$ cat src/rtl/fwd_hazard_unit.sv
// Decode, ID-stage forwarding and hazard detection for a 5-stage MIPS pipeline.
// Keeps a shadow EX/MEM/WB copy of destination and control state to resolve RAW hazards.
module fwd_hazard_unit #(
  parameter int REG_ADDR_W = 5,
  parameter bit FWD_EN     = 1'b1,
  parameter bit ZERO_REG   = 1'b1
) (
  input  logic                  clk,
  input  logic                  rst,
  input  logic                  id_valid,
  input  logic                  hold,
  input  logic [5:0]            op,
  input  logic [5:0]            func,
  input  logic [REG_ADDR_W-1:0] rs,
  input  logic [REG_ADDR_W-1:0] rt,
  input  logic [REG_ADDR_W-1:0] rd,
  output logic                  stall,
  output logic                  illegal,
  output logic [1:0]            d_fwda,
  output logic [1:0]            d_fwdb,
  output logic                  e_wreg,
  output logic                  e_m2reg,
  output logic                  e_wmem,
  output logic                  e_aluimm,
  output logic [3:0]            e_aluc,
  output logic [REG_ADDR_W-1:0] e_dest,
  output logic                  m_wreg,
  output logic                  m_m2reg,
  output logic                  m_wmem,
  output logic [REG_ADDR_W-1:0] m_dest,
  output logic                  w_wreg,
  output logic                  w_m2reg,
  output logic [REG_ADDR_W-1:0] w_dest
);

  localparam logic [5:0] OP_RTYPE = 6'b000000;
  localparam logic [5:0] OP_LW    = 6'b100011;
  localparam logic [5:0] OP_SW    = 6'b101011;
  localparam logic [5:0] OP_ADDI  = 6'b001000;

  localparam logic [5:0] FN_ADD = 6'b100000;
  localparam logic [5:0] FN_SUB = 6'b100010;
  localparam logic [5:0] FN_OR  = 6'b100101;
  localparam logic [5:0] FN_XOR = 6'b100110;
  localparam logic [5:0] FN_AND = 6'b100100;

  logic                  d_wreg;
  logic                  d_m2reg;
  logic                  d_wmem;
  logic                  d_aluimm;
  logic [3:0]            d_aluc;
  logic [REG_ADDR_W-1:0] d_dest;
  logic [1:0]            src_used;   // bit 0: rs, bit 1: rt
  logic [1:0]            hazard;
  logic [3:0]            fwd_sel;
  logic                  hazard_any;

  always_comb begin
    d_wreg   = 1'b0;
    d_m2reg  = 1'b0;
    d_wmem   = 1'b0;
    d_aluimm = 1'b0;
    d_aluc   = 4'b0000;
    d_dest   = '0;
    src_used = 2'b00;
    illegal  = 1'b0;
    if (id_valid) begin
      case (op)
        OP_RTYPE: begin
          d_wreg   = 1'b1;
          d_dest   = rd;
          src_used = 2'b11;
          case (func)
            FN_ADD:  d_aluc = 4'b0000;
            FN_SUB:  d_aluc = 4'b0001;
            FN_OR:   d_aluc = 4'b0010;
            FN_XOR:  d_aluc = 4'b0011;
            FN_AND:  d_aluc = 4'b0100;
            default: begin
              // Unknown function code degrades to a NOP with no sources.
              d_wreg   = 1'b0;
              d_dest   = '0;
              src_used = 2'b00;
              illegal  = 1'b1;
            end
          endcase
        end
        OP_LW: begin
          d_wreg   = 1'b1;
          d_m2reg  = 1'b1;
          d_aluimm = 1'b1;
          d_dest   = rt;
          src_used = 2'b01;
        end
        OP_SW: begin
          d_wmem   = 1'b1;
          d_aluimm = 1'b1;
          src_used = 2'b11;
        end
        OP_ADDI: begin
          d_wreg   = 1'b1;
          d_aluimm = 1'b1;
          d_dest   = rt;
          src_used = 2'b01;
        end
        default: illegal = 1'b1;
      endcase
    end
  end

  for (genvar gi = 0; gi < 2; gi++) begin : g_src
    logic [REG_ADDR_W-1:0] src;
    logic                  eligible;
    logic                  ex_match;
    logic                  mem_match;

    assign src       = (gi == 0) ? rs : rt;
    assign eligible  = src_used[gi] && (!ZERO_REG || (src != '0));
    assign ex_match  = eligible && e_wreg && (e_dest == src);
    assign mem_match = eligible && m_wreg && (m_dest == src);

    // A load in EX cannot be forwarded yet; the select falls back to MEM while stalling.
    assign hazard[gi] = FWD_EN ? (ex_match && e_m2reg) : (ex_match || mem_match);
    assign fwd_sel[gi*2 +: 2] = !FWD_EN                 ? 2'b00 :
                                (ex_match && !e_m2reg)  ? 2'b01 :
                                mem_match               ? (m_m2reg ? 2'b11 : 2'b10) :
                                                          2'b00;
  end

  assign hazard_any = |hazard;
  assign stall      = hold || hazard_any;
  assign d_fwda     = fwd_sel[1:0];
  assign d_fwdb     = fwd_sel[3:2];

  always_ff @(posedge clk) begin
    if (rst) begin
      e_wreg   <= 1'b0;
      e_m2reg  <= 1'b0;
      e_wmem   <= 1'b0;
      e_aluimm <= 1'b0;
      e_aluc   <= 4'b0000;
      e_dest   <= '0;
      m_wreg   <= 1'b0;
      m_m2reg  <= 1'b0;
      m_wmem   <= 1'b0;
      m_dest   <= '0;
      w_wreg   <= 1'b0;
      w_m2reg  <= 1'b0;
      w_dest   <= '0;
    end else if (!hold) begin
      w_wreg  <= m_wreg;
      w_m2reg <= m_m2reg;
      w_dest  <= m_dest;
      m_wreg  <= e_wreg;
      m_m2reg <= e_m2reg;
      m_wmem  <= e_wmem;
      m_dest  <= e_dest;
      if (hazard_any) begin
        e_wreg   <= 1'b0;
        e_m2reg  <= 1'b0;
        e_wmem   <= 1'b0;
        e_aluimm <= 1'b0;
        e_aluc   <= 4'b0000;
        e_dest   <= '0;
      end else begin
        e_wreg   <= d_wreg;
        e_m2reg  <= d_m2reg;
        e_wmem   <= d_wmem;
        e_aluimm <= d_aluimm;
        e_aluc   <= d_aluc;
        e_dest   <= d_dest;
      end
    end
  end

endmodule

$ cat config.mk
export PLATFORM = asap7
export DESIGN_NAME = fwd_hazard_unit
export DESIGN_NICKNAME = d
export VERILOG_FILES = /design/src/rtl/fwd_hazard_unit.sv
export SDC_FILE = /design/constraint.sdc
export NUM_CORES = 1
export LEC_CHECK = 0
export BUFFER_PORTS_ARGS = -buffer_cell BUFx3_ASAP7_75t_R
export CORE_MARGIN = 2
export CORE_UTILIZATION = 50
export CORNER = BC
export DETAILED_ROUTE_END_ITERATION = 8
export GPL_TIMING_DRIVEN = 0
export HOLD_SLACK_MARGIN = 5.0
export PLACE_DENSITY_LB_ADDON = 0.15
export SLEW_MARGIN = 10
export SYNTH_ARGS = -nofsm -noshare
export SYNTH_HDL_FRONTEND = slang
export SYNTH_SLANG_ARGS = --single-unit
$ cat constraint.sdc
# times in ps, capacitances in fF
create_clock -name clk -period 260 [get_ports clk]
set_input_delay 26 -clock clk [delete_from_list [all_inputs] [get_ports clk]]
set_output_delay 26 -clock clk [all_outputs]
set_load 1 [all_outputs]
==> results of run 1 <==
==> cell type report <==
cell class	instances	area share
multi-input combinational	120	0.449
sequential	27	0.241
timing repair buffer	68	0.182
inverter	36	0.0487
tap	50	0.0447
buffer	10	0.0246
clock buffer	4	0.00894
tie	1	0.00134
==> worst min path at each step <==
stage / from / to / slack, ps / depth (start not counted)
2_1_floorplan: op[3] / e_m2reg / 35 / 2
5_1_grt: func[0] / e_aluc[0] / 6 / 3
3_3_place_gp: e_aluc[2] / e_aluc[2] / 46 / 3
6_report: func[0] / e_aluc[0] / 6 / 3
3_5_place_dp: e_aluc[2] / e_aluc[2] / 46 / 3
4_1_cts: op[3] / e_m2reg / 6 / 3
==> sequential cells by signal, indices dropped and copies added, names as in the netlist <==
register / count
m_wreg: 1
e_wmem: 1
e_wreg: 1
w_m2reg: 1
m_wmem: 1
w_dest: 5
e_aluc: 3
e_aluimm: 1
w_wreg: 1
e_dest: 5
m_m2reg: 1
e_m2reg: 1
m_dest: 5
==> kinds of logic after synthesis <==
kind of cell / count (synthesis) / share of synthesized area
AOI/OAI and AO/OA: 45 / 0.215
xor gates and xnor gates: 21 / 0.135
DFF: 27 / 0.316
buffers and inverters: 46 / 0.0959
other: 1 / 0.00175
and+or+nand+nor: 54 / 0.237
==> cells in the final DEF (no fill, tap or decap), drive strengths merged, types with 6 or more instances in the layout <==
cell type and count:
BUF 82, INV 36, DFFHQN 27, XOR2 20, NAND2 20, OA211 15
NOR3 8, OA21 8, OR5 6, AO32 6
==> metal layers <==
layer  up-vias  routed length [um]  GRT usage
M1         816                   -          -
M2        1076                 219      0.123
M3         126                 262      0.106
M4          40                  71     0.0290
M5           0                  37     0.0231
M6           0                   0          0
M7           -                   0          0
==> stage by stage <==
stage	setup TNS [ps]	cell area [um^2]	hold WS, ps	std cells	total power [mW]
4_1_cts	-1.46	32.5	5.62	314	0.313
6_report	0	32.6	5.91	316	0.313
3_5_place_dp	0	31.8	46.0	306	0.249
2_1_floorplan	0	24.9	35.2	194	0.216
5_1_grt	-6.81	32.6	5.74	316	0.321
3_3_place_gp	0	31.8	45.6	306	0.248
==> tightest hold or removal path: stages <==
cell                 delay, ps
BUFx3_ASAP7_75t_R           11
OR5x1_ASAP7_75t_R           14
AOI21x1_ASAP7_75t_R          7
==> power groups by stage <==
stage / logic [mW] / clock network (mW) / registers (mW)
5_1_grt: 0.0818 / 0.0737 / 0.166
6_report: 0.0784 / 0.0694 / 0.165
3_5_place_dp: 0.0775 / 0 / 0.171
4_1_cts: 0.0785 / 0.0688 / 0.165
3_3_place_gp: 0.0772 / 0 / 0.171
2_1_floorplan: 0.0457 / 0 / 0.171
==> synth_stat cells <==
master	n
NOR2x1_ASAP7_75t_R	1
OR3x1_ASAP7_75t_R	3
AO33x2_ASAP7_75t_R	2
BUFx6f_ASAP7_75t_R	1
AND5x1_ASAP7_75t_R	4
AO32x1_ASAP7_75t_R	6
OA211x2_ASAP7_75t_R	15
AND4x1_ASAP7_75t_R	4
INVx2_ASAP7_75t_R	1
AOI21x1_ASAP7_75t_R	5
XOR2x2_ASAP7_75t_R	20
OR5x1_ASAP7_75t_R	6
OA21x2_ASAP7_75t_R	8
INVx1_ASAP7_75t_R	35
TIELOx1_ASAP7_75t_R	1
NOR3x1_ASAP7_75t_R	8
AO22x1_ASAP7_75t_R	2
AND2x2_ASAP7_75t_R	2
OR4x1_ASAP7_75t_R	2
XNOR2x2_ASAP7_75t_R	1
DFFHQNx1_ASAP7_75t_R	27
OAI21x1_ASAP7_75t_R	2
NOR2x2_ASAP7_75t_R	1
BUFx2_ASAP7_75t_R	9
NAND2x1_ASAP7_75t_R	20
NAND3x1_ASAP7_75t_R	1
OR2x6_ASAP7_75t_R	1
OR2x2_ASAP7_75t_R	1
AOI22x1_ASAP7_75t_R	5
==> repair_timing <==
item,CTS,global route
setup buffers,4,1
cloned,0,0
hold buffers,0,1
setup endpoints to repair,1,2
endpoints found under the hold margin,0,1
pin swaps,4,5
gates resized for setup,0,0
==> results.json, run 1 <==
{
  "rsz0062_at_grt": "yes",
  "cp-start-kind": "flip-flop",
  "area_of_the_multi_input_gates_um2": 14.6,
  "critPathBufInv": 2,
  "global_route_wire_length_before_repair_um": 915,
  "antenna_cells": 0,
  "worstPathCellList": "XOR2x2, AND5x1, AND4x1, OA21x2, OA21x2, NOR2x2, INVx2, BUFx3",
  "crit_type": "flip-flop to primary output",
  "synth.avg_cell_area_um2": 0.129,
  "critPathLaunch": "e_dest[1]",
  "yosysTopAreaCellShare": 0.316,
  "area_growth_syn_to_layout_pct": 30.8,
  "place_congestion": 0.511,
  "worstPathArrival_ps": 233,
  "timing.final.max_slew_violations": 0,
  "fmax_ghz": 3.86,
  "cts.root.buffer_cell": "BUFx2_ASAP7_75t_R",
  "yosys_warnings": 1,
  "htree_num_levels": 1,
  "drt_drc_violations_left": 0,
  "cts-root-to-sink-buffers": 2,
  "yosysUniqueCellTypes": 29,
  "worstReg2RegStart": "e_dest[1]",
  "place.port_buffers": 62,
  "p_int_mw": 0.226,
  "first_iter_violations": 47,
  "pwr-share-comb": 0.250,
  "result_of_the_run": "finished clean",
  "dp_slack_ps": 15.7,
  "grt_max_degree": 15,
  "power-per-cell-area_mw_per_mm2": 9600,
  "yosys_register_bits": 27,
  "postRouteWirelength_um": 590,
  "die-height_um": 11.1,
  "die_w_um": 11.1,
  "synthDominantAreaCellType": "DFFHQNx1_ASAP7_75t_R",
  "worst_setup_hold_path_clk_slew_ps": 35,
  "post_drt_wl_per_cell_um": 1.87,
  "clock_power_share": 0.222,
  "crit_path_depth": 8,
  "dp_hpwl_um": 501,
  "relSlewSlack": 0.832,
  "power.net_switching_mw": 0.0867,
  "worst_path_dominant_cell_family": "simple AND/OR/NAND/NOR gates",
  "worst_clock_skew_ps": 3.21,
  "cpMostUsedCell": "OA21x2_ASAP7_75t_R",
  "vias": 2058,
  "mappedNetlistArea_um2": 24.9,
  "setup_violations": 0,
  "area.sequential_um2": 7.87,
  "cts-buffers-inserted": 3,
  "layout.core_utilization": 0.694,
  "cts_num_sinks": 27,
  "hp-class": "primary input to flip-flop",
  "tritoncts_clock_tree": "done",
  "final_min_period_over_clock_period": 0.998,
  "r2r.worst_path.cells": 8,
  "crit-reg2reg-capture": "e_aluimm",
  "final_layout_size_suffix_gt1_frac": 0.504,
  "critPathMaxFanout": 3,
  "cp_slowest_stage_delay_ps": 49,
  "floorplan.initialDensity": 0.531,
  "finalWorstPathRequiredPeriod_ps": 259,
  "max_cap_viol_count": 0,
  "timing.critical_path.slowest_stage_cell": "DFFHQNx1_ASAP7_75t_R",
  "total_nets_after_synthesis": 225,
  "finalNetCount": 298,
  "timing.critical_path.to": "stall",
  "part_of_the_yosys_area_used_for_sequential_elements": 0.316,
  "worstSkewPairLatency_ps": 38,
  "detailedRoute.firstPassIterationCount": 4,
  "hold_violations": 0,
  "cellLeakagePower_nw": 22.0,
  "placement_rows": 25,
  "sequentialPowerShare": 0.528,
  "drt-vias-per-instance": 6.51,
  "grt_overflow_total": 0,
  "cp.required_ps": 234,
  "core-area_um2": 47.0,
  "drtAntennaViolNets": 0,
  "floorplan.io_pins": 65,
  "reg2reg_setup_slack_ps": 36,
  "critical_path.endpoint_type": "primary output",
  "worst_slack_ps": 0.597,
  "first_global_vias": 1881,
  "worstMarginPinSlew_ps": 53.7,
  "power.switching_fraction": 0.277,
  "netlist_instances": 194,
  "floorplan.die_area_um2": 122,
  "synth_area_leaders": "DFFHQNx1_ASAP7_75t_R, XOR2x2_ASAP7_75t_R, NAND2x1_ASAP7_75t_R",
  "globalRouteTotalUtil": 0.0575,
  "vdd.ir_drop.worst_uv": 2520,
  "fillerInstances": 274
}
Power figures use the tool's default switching activity.
==> run 2: changes to the inputs <==
--- a/config.mk
+++ b/config.mk
@@ -9,6 +9,7 @@
 export CORE_MARGIN = 2
 export CORE_UTILIZATION = 50
 export CORNER = BC
+export CTS_CLUSTER_SIZE = 16
 export DETAILED_ROUTE_END_ITERATION = 8
 export GPL_TIMING_DRIVEN = 0
 export HOLD_SLACK_MARGIN = 5.0
==> constraint.sdc (replaced) <==
# times in ps, capacitances in fF
create_clock -name clk -period 315 [get_ports clk]
set_input_delay 31.5 -clock clk [delete_from_list [all_inputs] [get_ports clk]]
set_output_delay 31.5 -clock clk [all_outputs]
set_load 1 [all_outputs]
==> run 2 against run 1 <==
Critical path type unchanged. Routed wire length down 1.2%. Worst setup slack improved by 33 ps. Critical endpoint unchanged. Non-clock buffer count shrank 6. Count of clock-buffer cells in the layout unchanged. Global-route usage hardly changed. Highest routed layer unchanged. Cell area down 1.6%. First-iteration DRC count fell by 6.4%. Largest cell class unchanged. Critical path depth did not move. Die area stayed put. Cell count down 1.9%. Clock skew decreased by 0.30 ps.
==> results.json, run 2 (synthesized netlist as in run 1, its figures left out) <==
{
  "result_of_the_run": "finished clean",
  "hold_startpoint": "op[3]",
  "first_iter_violations": 44,
  "post_layout_total_power_mw": 0.257,
  "max_cap_viol_count": 0,
  "hold-path-endpoint": "e_m2reg",
  "timing.final.max_slew_violations": 0,
  "cp-start-kind": "flip-flop",
  "critPathMaxFanout": 9,
  "crit-reg2reg-capture": "e_aluimm",
  "final_min_period_over_clock_period": 0.894,
  "globalRouteTotalUtil": 0.0574,
  "post_cts_hold_buffer_count": 0,
  "cts.root.buffer_cell": "BUFx2_ASAP7_75t_R",
  "worstHoldPathCells": 3,
  "worst_setup_hold_path_clk_slew_ps": 34,
  "drtAntennaViolNets": 0,
  "place.port_buffers": 62,
  "final_layout_size_suffix_gt1_frac": 0.492,
  "cts_num_sinks": 27,
  "drt_drc_violations_left": 0,
  "vias": 1994,
  "post-place-cells": 306,
  "drt-vias-per-instance": 6.43,
  "fillerInstances": 277,
  "worstPathCellList": "XOR2x2, AND5x1, AND4x1, OA21x2, OA21x2, NOR2x2, INVx2, BUFx3",
  "route.m3.wl_um": 256,
  "cp_slowest_stage_delay_ps": 49,
  "die-height_um": 11.1,
  "post_drt_wl_per_cell_um": 1.88,
  "final_design_area_no_fill_um2": 32.1,
  "htree_num_levels": 1,
  "cellLeakagePower_nw": 21.5,
  "cpMostUsedCell": "OA21x2_ASAP7_75t_R",
  "floorplan.initialDensity": 0.531,
  "area_growth_syn_to_layout_pct": 28.8,
  "dp_hpwl_um": 501,
  "worstMarginPinSlew_ps": 54.0,
  "r2r.worst_path.cells": 7,
  "final_common_cell": "BUFx3_ASAP7_75t_R",
  "fmax_ghz": 3.55,
  "core-area_um2": 47.0,
  "reg2reg_setup_slack_ps": 93,
  "post_layout_nonfiller_instances": 310,
  "grt_overflow_total": 0,
  "area_of_the_multi_input_gates_um2": 14.6,
  "cp.required_ps": 284,
  "die_w_um": 11.1,
  "relSlewSlack": 0.831,
  "hp-class": "primary input to flip-flop",
  "critPathLaunch": "e_dest[3]",
  "worst_clock_skew_ps": 2.91,
  "first_global_vias": 1869,
  "vdd.ir_drop.worst_uv": 2240,
  "global_route_wire_length_before_repair_um": 914,
  "setup_violations": 0,
  "holdWs_ps": 11.2,
  "floorplan.die_area_um2": 122,
  "placement_rows": 25,
  "route.layer.m2.wl_um": 221,
  "largest_registers": "e_dest x5, m_dest x5, w_dest x5",
  "setup_tns_ps": 0,
  "worstPathArrival_ps": 250,
  "detailedRoute.firstPassIterationCount": 2,
  "dp_slack_ps": 59.7,
  "power-per-cell-area_mw_per_mm2": 8000,
  "worstReg2RegStart": "e_dest[3]",
  "crit_type": "flip-flop to primary output",
  "mostFrequentLayoutCells": "BUFx3_ASAP7_75t_R, INVx1_ASAP7_75t_R, DFFHQNx1_ASAP7_75t_R",
  "cts-buffers-inserted": 3,
  "detailed_place.area_um2": 31.8,
  "cts-root-to-sink-buffers": 2,
  "post-cts-setup-buffers": 0,
  "floorplan.io_pins": 65,
  "worstSkewPairLatency_ps": 38,
  "layout.core_utilization": 0.683,
  "place_congestion": 0.511,
  "finalNetCount": 292,
  "area.sequential_um2": 7.87,
  "timing.critical_path.slowest_stage_cell": "DFFHQNx1_ASAP7_75t_R",
  "cts-resized-gates": 0,
  "hold_violations": 0,
  "tritoncts_clock_tree": "done",
  "finalWorstPathRequiredPeriod_ps": 282,
  "grt_max_degree": 15,
  "antenna_cells": 0,
  "rsz0062_at_grt": "no",
  "postRouteWirelength_um": 583,
  "route.m4.wl_um": 70,
  "worst_slack_ps": 33.5,
  "critical_path.endpoint_type": "primary output"
}
==> run 2: area by class of cell <==
| class | instances | area share |
|---|---|---|
| Tap cell | 50 | 0.0454 |
| Buffer | 10 | 0.0250 |
| Tie cell | 1 | 0.00136 |
| Inverter | 36 | 0.0495 |
| Clock buffer | 4 | 0.00908 |
| Timing Repair Buffer | 62 | 0.169 |
| Multi-Input combinational cell | 120 | 0.456 |
| Sequential cell | 27 | 0.245 |
==> run 2: layer usage <==
metal / vias to the layer above / share of wire / global-route usage
M7: - / 0 / 0
M2: 1033 / 0.38 / 0.124
M1: 804 / - / -
M4: 36 / 0.12 / 0.0290
M5: 0 / 0.058 / 0.0231
M3: 121 / 0.44 / 0.106
M6: 0 / 0 / 0
==> run 2: power by group <==
group	total, mW	internal (mW)	leakage, nW	switching (mW)
registers	0.136	0.133	4.41	0.00376
clock network	0.0569	0.0171	0.174	0.0397
logic	0.0637	0.0363	16.9	0.0274
total	0.257	0.186	21.5	0.0709
==> run 2: worst max-delay path, delay by kind of cell (launching register included) <==
kind	cells	cell delay [ps]
xor+xnor	1	27
simple gates	3	69
compound gates	2	41
flops	1	49
buf+inv	2	24
==> run 2: worst max path at each step <==
stage,to,slack (ps),cells past startpoint
global placement,stall,60,10
detailed placement,stall,60,10
global route,stall,27,8
CTS,stall,33,8
floorplan,stall,96,8
finish,stall,33,8
==> run 3: changes to the inputs <==
--- a/config.mk
+++ b/config.mk
@@ -7,7 +7,7 @@
 export LEC_CHECK = 0
 export BUFFER_PORTS_ARGS = -buffer_cell BUFx3_ASAP7_75t_R
 export CORE_MARGIN = 2
-export CORE_UTILIZATION = 50
+export CORE_UTILIZATION = 51
 export CORNER = BC
 export CTS_CLUSTER_SIZE = 16
 export DETAILED_ROUTE_END_ITERATION = 8
==> run 3 against run 2 <==
Sequential share of layout area decreased by 0.12 points. Largest power group unchanged. Clock power increased by 35%. Cell area increased by 0.50%. Clock skew decreased by 0.058 ps. Sequential power about the same. Fmax decreased by 0.71%. Largest cell class unchanged. Critical endpoint unchanged. Combinational power about the same. Worst setup slack got worse by 2.0 ps. Core utilization increased by 0.88 points. Flip-flop and latch count unchanged.
==> results.json, run 3 (synthesized netlist as in run 1, its figures left out) <==
{
  "crit_type": "flip-flop to primary output",
  "postRouteWirelength_um": 597,
  "floorplan.io_pins": 65,
  "worstPathCellList": "XOR2x2, AND5x1, AND4x1, OA21x2, OA21x2, NOR2x2, INVx2, BUFx3",
  "die_w_um": 11.0,
  "crit-reg2reg-capture": "e_aluimm",
  "post-cts-setup-buffers": 0,
  "cts.root.buffer_cell": "BUFx2_ASAP7_75t_R",
  "route.m3.wl_um": 274,
  "globalRouteTotalUtil": 0.0575,
  "place.port_buffers": 62,
  "cts-root-to-sink-buffers": 2,
  "mostFrequentLayoutCells": "BUFx3_ASAP7_75t_R, INVx1_ASAP7_75t_R, DFFHQNx1_ASAP7_75t_R",
  "cp-start-kind": "flip-flop",
  "relSlewSlack": 0.829,
  "cts-buffers-inserted": 3,
  "drt_drc_violations_left": 0,
  "finalWorstPathRequiredPeriod_ps": 284,
  "cpMostUsedCell": "OA21x2_ASAP7_75t_R",
  "tritoncts_clock_tree": "done",
  "grt_max_degree": 16,
  "timing.critical_path.slowest_stage_cell": "DFFHQNx1_ASAP7_75t_R",
  "finalNetCount": 292,
  "post_drt_wl_per_cell_um": 1.93,
  "setup_violations": 0,
  "final_common_cell": "BUFx3_ASAP7_75t_R",
  "r2r.worst_path.cells": 7,
  "timing.final.max_slew_violations": 0,
  "first_iter_violations": 56,
  "floorplan.die_area_um2": 121,
  "result_of_the_run": "finished clean",
  "grt_overflow_total": 0,
  "critPathMaxFanout": 9,
  "route.m4.wl_um": 65,
  "first_global_vias": 1906,
  "fmax_ghz": 3.53,
  "rsz0062_at_grt": "no",
  "place_congestion": 0.512,
  "fillerInstances": 272,
  "final_layout_size_suffix_gt1_frac": 0.492,
  "post_layout_total_power_mw": 0.277,
  "critical_path.endpoint_type": "primary output",
  "hp-class": "primary input to flip-flop",
  "route.layer.m2.wl_um": 218,
  "setup_tns_ps": 0,
  "worstMarginPinSlew_ps": 54.7,
  "cellLeakagePower_nw": 21.7,
  "cp.required_ps": 284,
  "largest_registers": "e_dest x5, m_dest x5, w_dest x5",
  "final_min_period_over_clock_period": 0.900,
  "antenna_cells": 0,
  "worst_path_dominant_cell_family": "simple AND/OR/NAND/NOR gates",
  "worst_clock_skew_ps": 2.85,
  "reg2reg_setup_slack_ps": 92,
  "die-height_um": 11.0,
  "critPathLaunch": "e_dest[1]",
  "drt-vias-per-instance": 6.68,
  "cp_slowest_stage_delay_ps": 50,
  "floorplan.initialDensity": 0.535,
  "worstPathArrival_ps": 252,
  "area_growth_syn_to_layout_pct": 29.4,
  "crit_path_depth": 8,
  "worstReg2RegStart": "e_dest[1]",
  "drtAntennaViolNets": 0,
  "max_cap_viol_count": 0,
  "core-area_um2": 46.7,
  "global_route_wire_length_before_repair_um": 911,
  "cts-resized-gates": 0,
  "vias": 2071,
  "worstSkewPairLatency_ps": 39,
  "vdd.ir_drop.worst_uv": 2730,
  "power-per-cell-area_mw_per_mm2": 8590,
  "post_cts_hold_buffer_count": 0,
  "worst_setup_hold_path_clk_slew_ps": 36,
  "htree_num_levels": 1,
  "cts_num_sinks": 27,
  "timing.critical_path.to": "stall",
  "placement_rows": 25,
  "hold_violations": 0,
  "detailedRoute.firstPassIterationCount": 2,
  "critPathBufInv": 2,
  "dp_hpwl_um": 505
}
[run 3: worst min-delay path, cell delays in order]
cell and delay (ps):
BUFx3_ASAP7_75t_R 11, OR5x1_ASAP7_75t_R 14, OAI21x1_ASAP7_75t_R 7
[run 3: report_power, final]
group	switching, mW	leakage [nW]	internal, mW	total, mW
clock network	0.0418	0.359	0.0349	0.0767
registers	0.00374	4.41	0.133	0.136
logic	0.0277	16.9	0.0363	0.0640
[run 3: stage by stage]
step / setup slack, ps / hold slack (ps) / area [um^2] / std cells / utilization
floorplan: 95.6 / 40.7 / 24.9 / 194 / -
global placement: 60.3 / 45.7 / 31.8 / 306 / 0.682
detailed placement: 60.4 / 46.0 / 31.8 / 306 / 0.682
CTS: 30.9 / 10.6 / 32.3 / 310 / 0.692
global route: 24.5 / 9.59 / 32.3 / 310 / 0.692
finish: 31.5 / 10.5 / 32.3 / 310 / 0.692
[run 3: how the worst min path moves through the flow]
stage	slack, ps	endpoint	depth (start not counted)	startpoint
after detailed placement	46	e_aluc[0]	3	e_aluc[0]
final	11	e_m2reg	3	op[3]
after global routing	10	e_m2reg	3	op[3]
after CTS	11	e_m2reg	3	op[3]
after global placement	46	e_aluc[0]	3	e_aluc[0]
after floorplan	41	e_m2reg	2	op[3]
[run 3: cell type report]
cell class,instances,area [um^2],share of cell area
sequential,27,7.87,0.244
tie,1,0.0437,0.00136
buffer,10,0.802,0.0248
multi-input combinational,120,14.6,0.453
inverter,36,1.59,0.0492
clock buffer,4,0.452,0.0140
timing repair buffer,62,5.42,0.168
tap,50,1.46,0.0452
[run 3: layer usage]
layer / GRT usage / share of wire
M2: 0.117 / 0.37
M3: 0.111 / 0.46
M4: 0.0266 / 0.11
M5: 0.0256 / 0.064
M6: 0 / 0
M7: 0 / 0
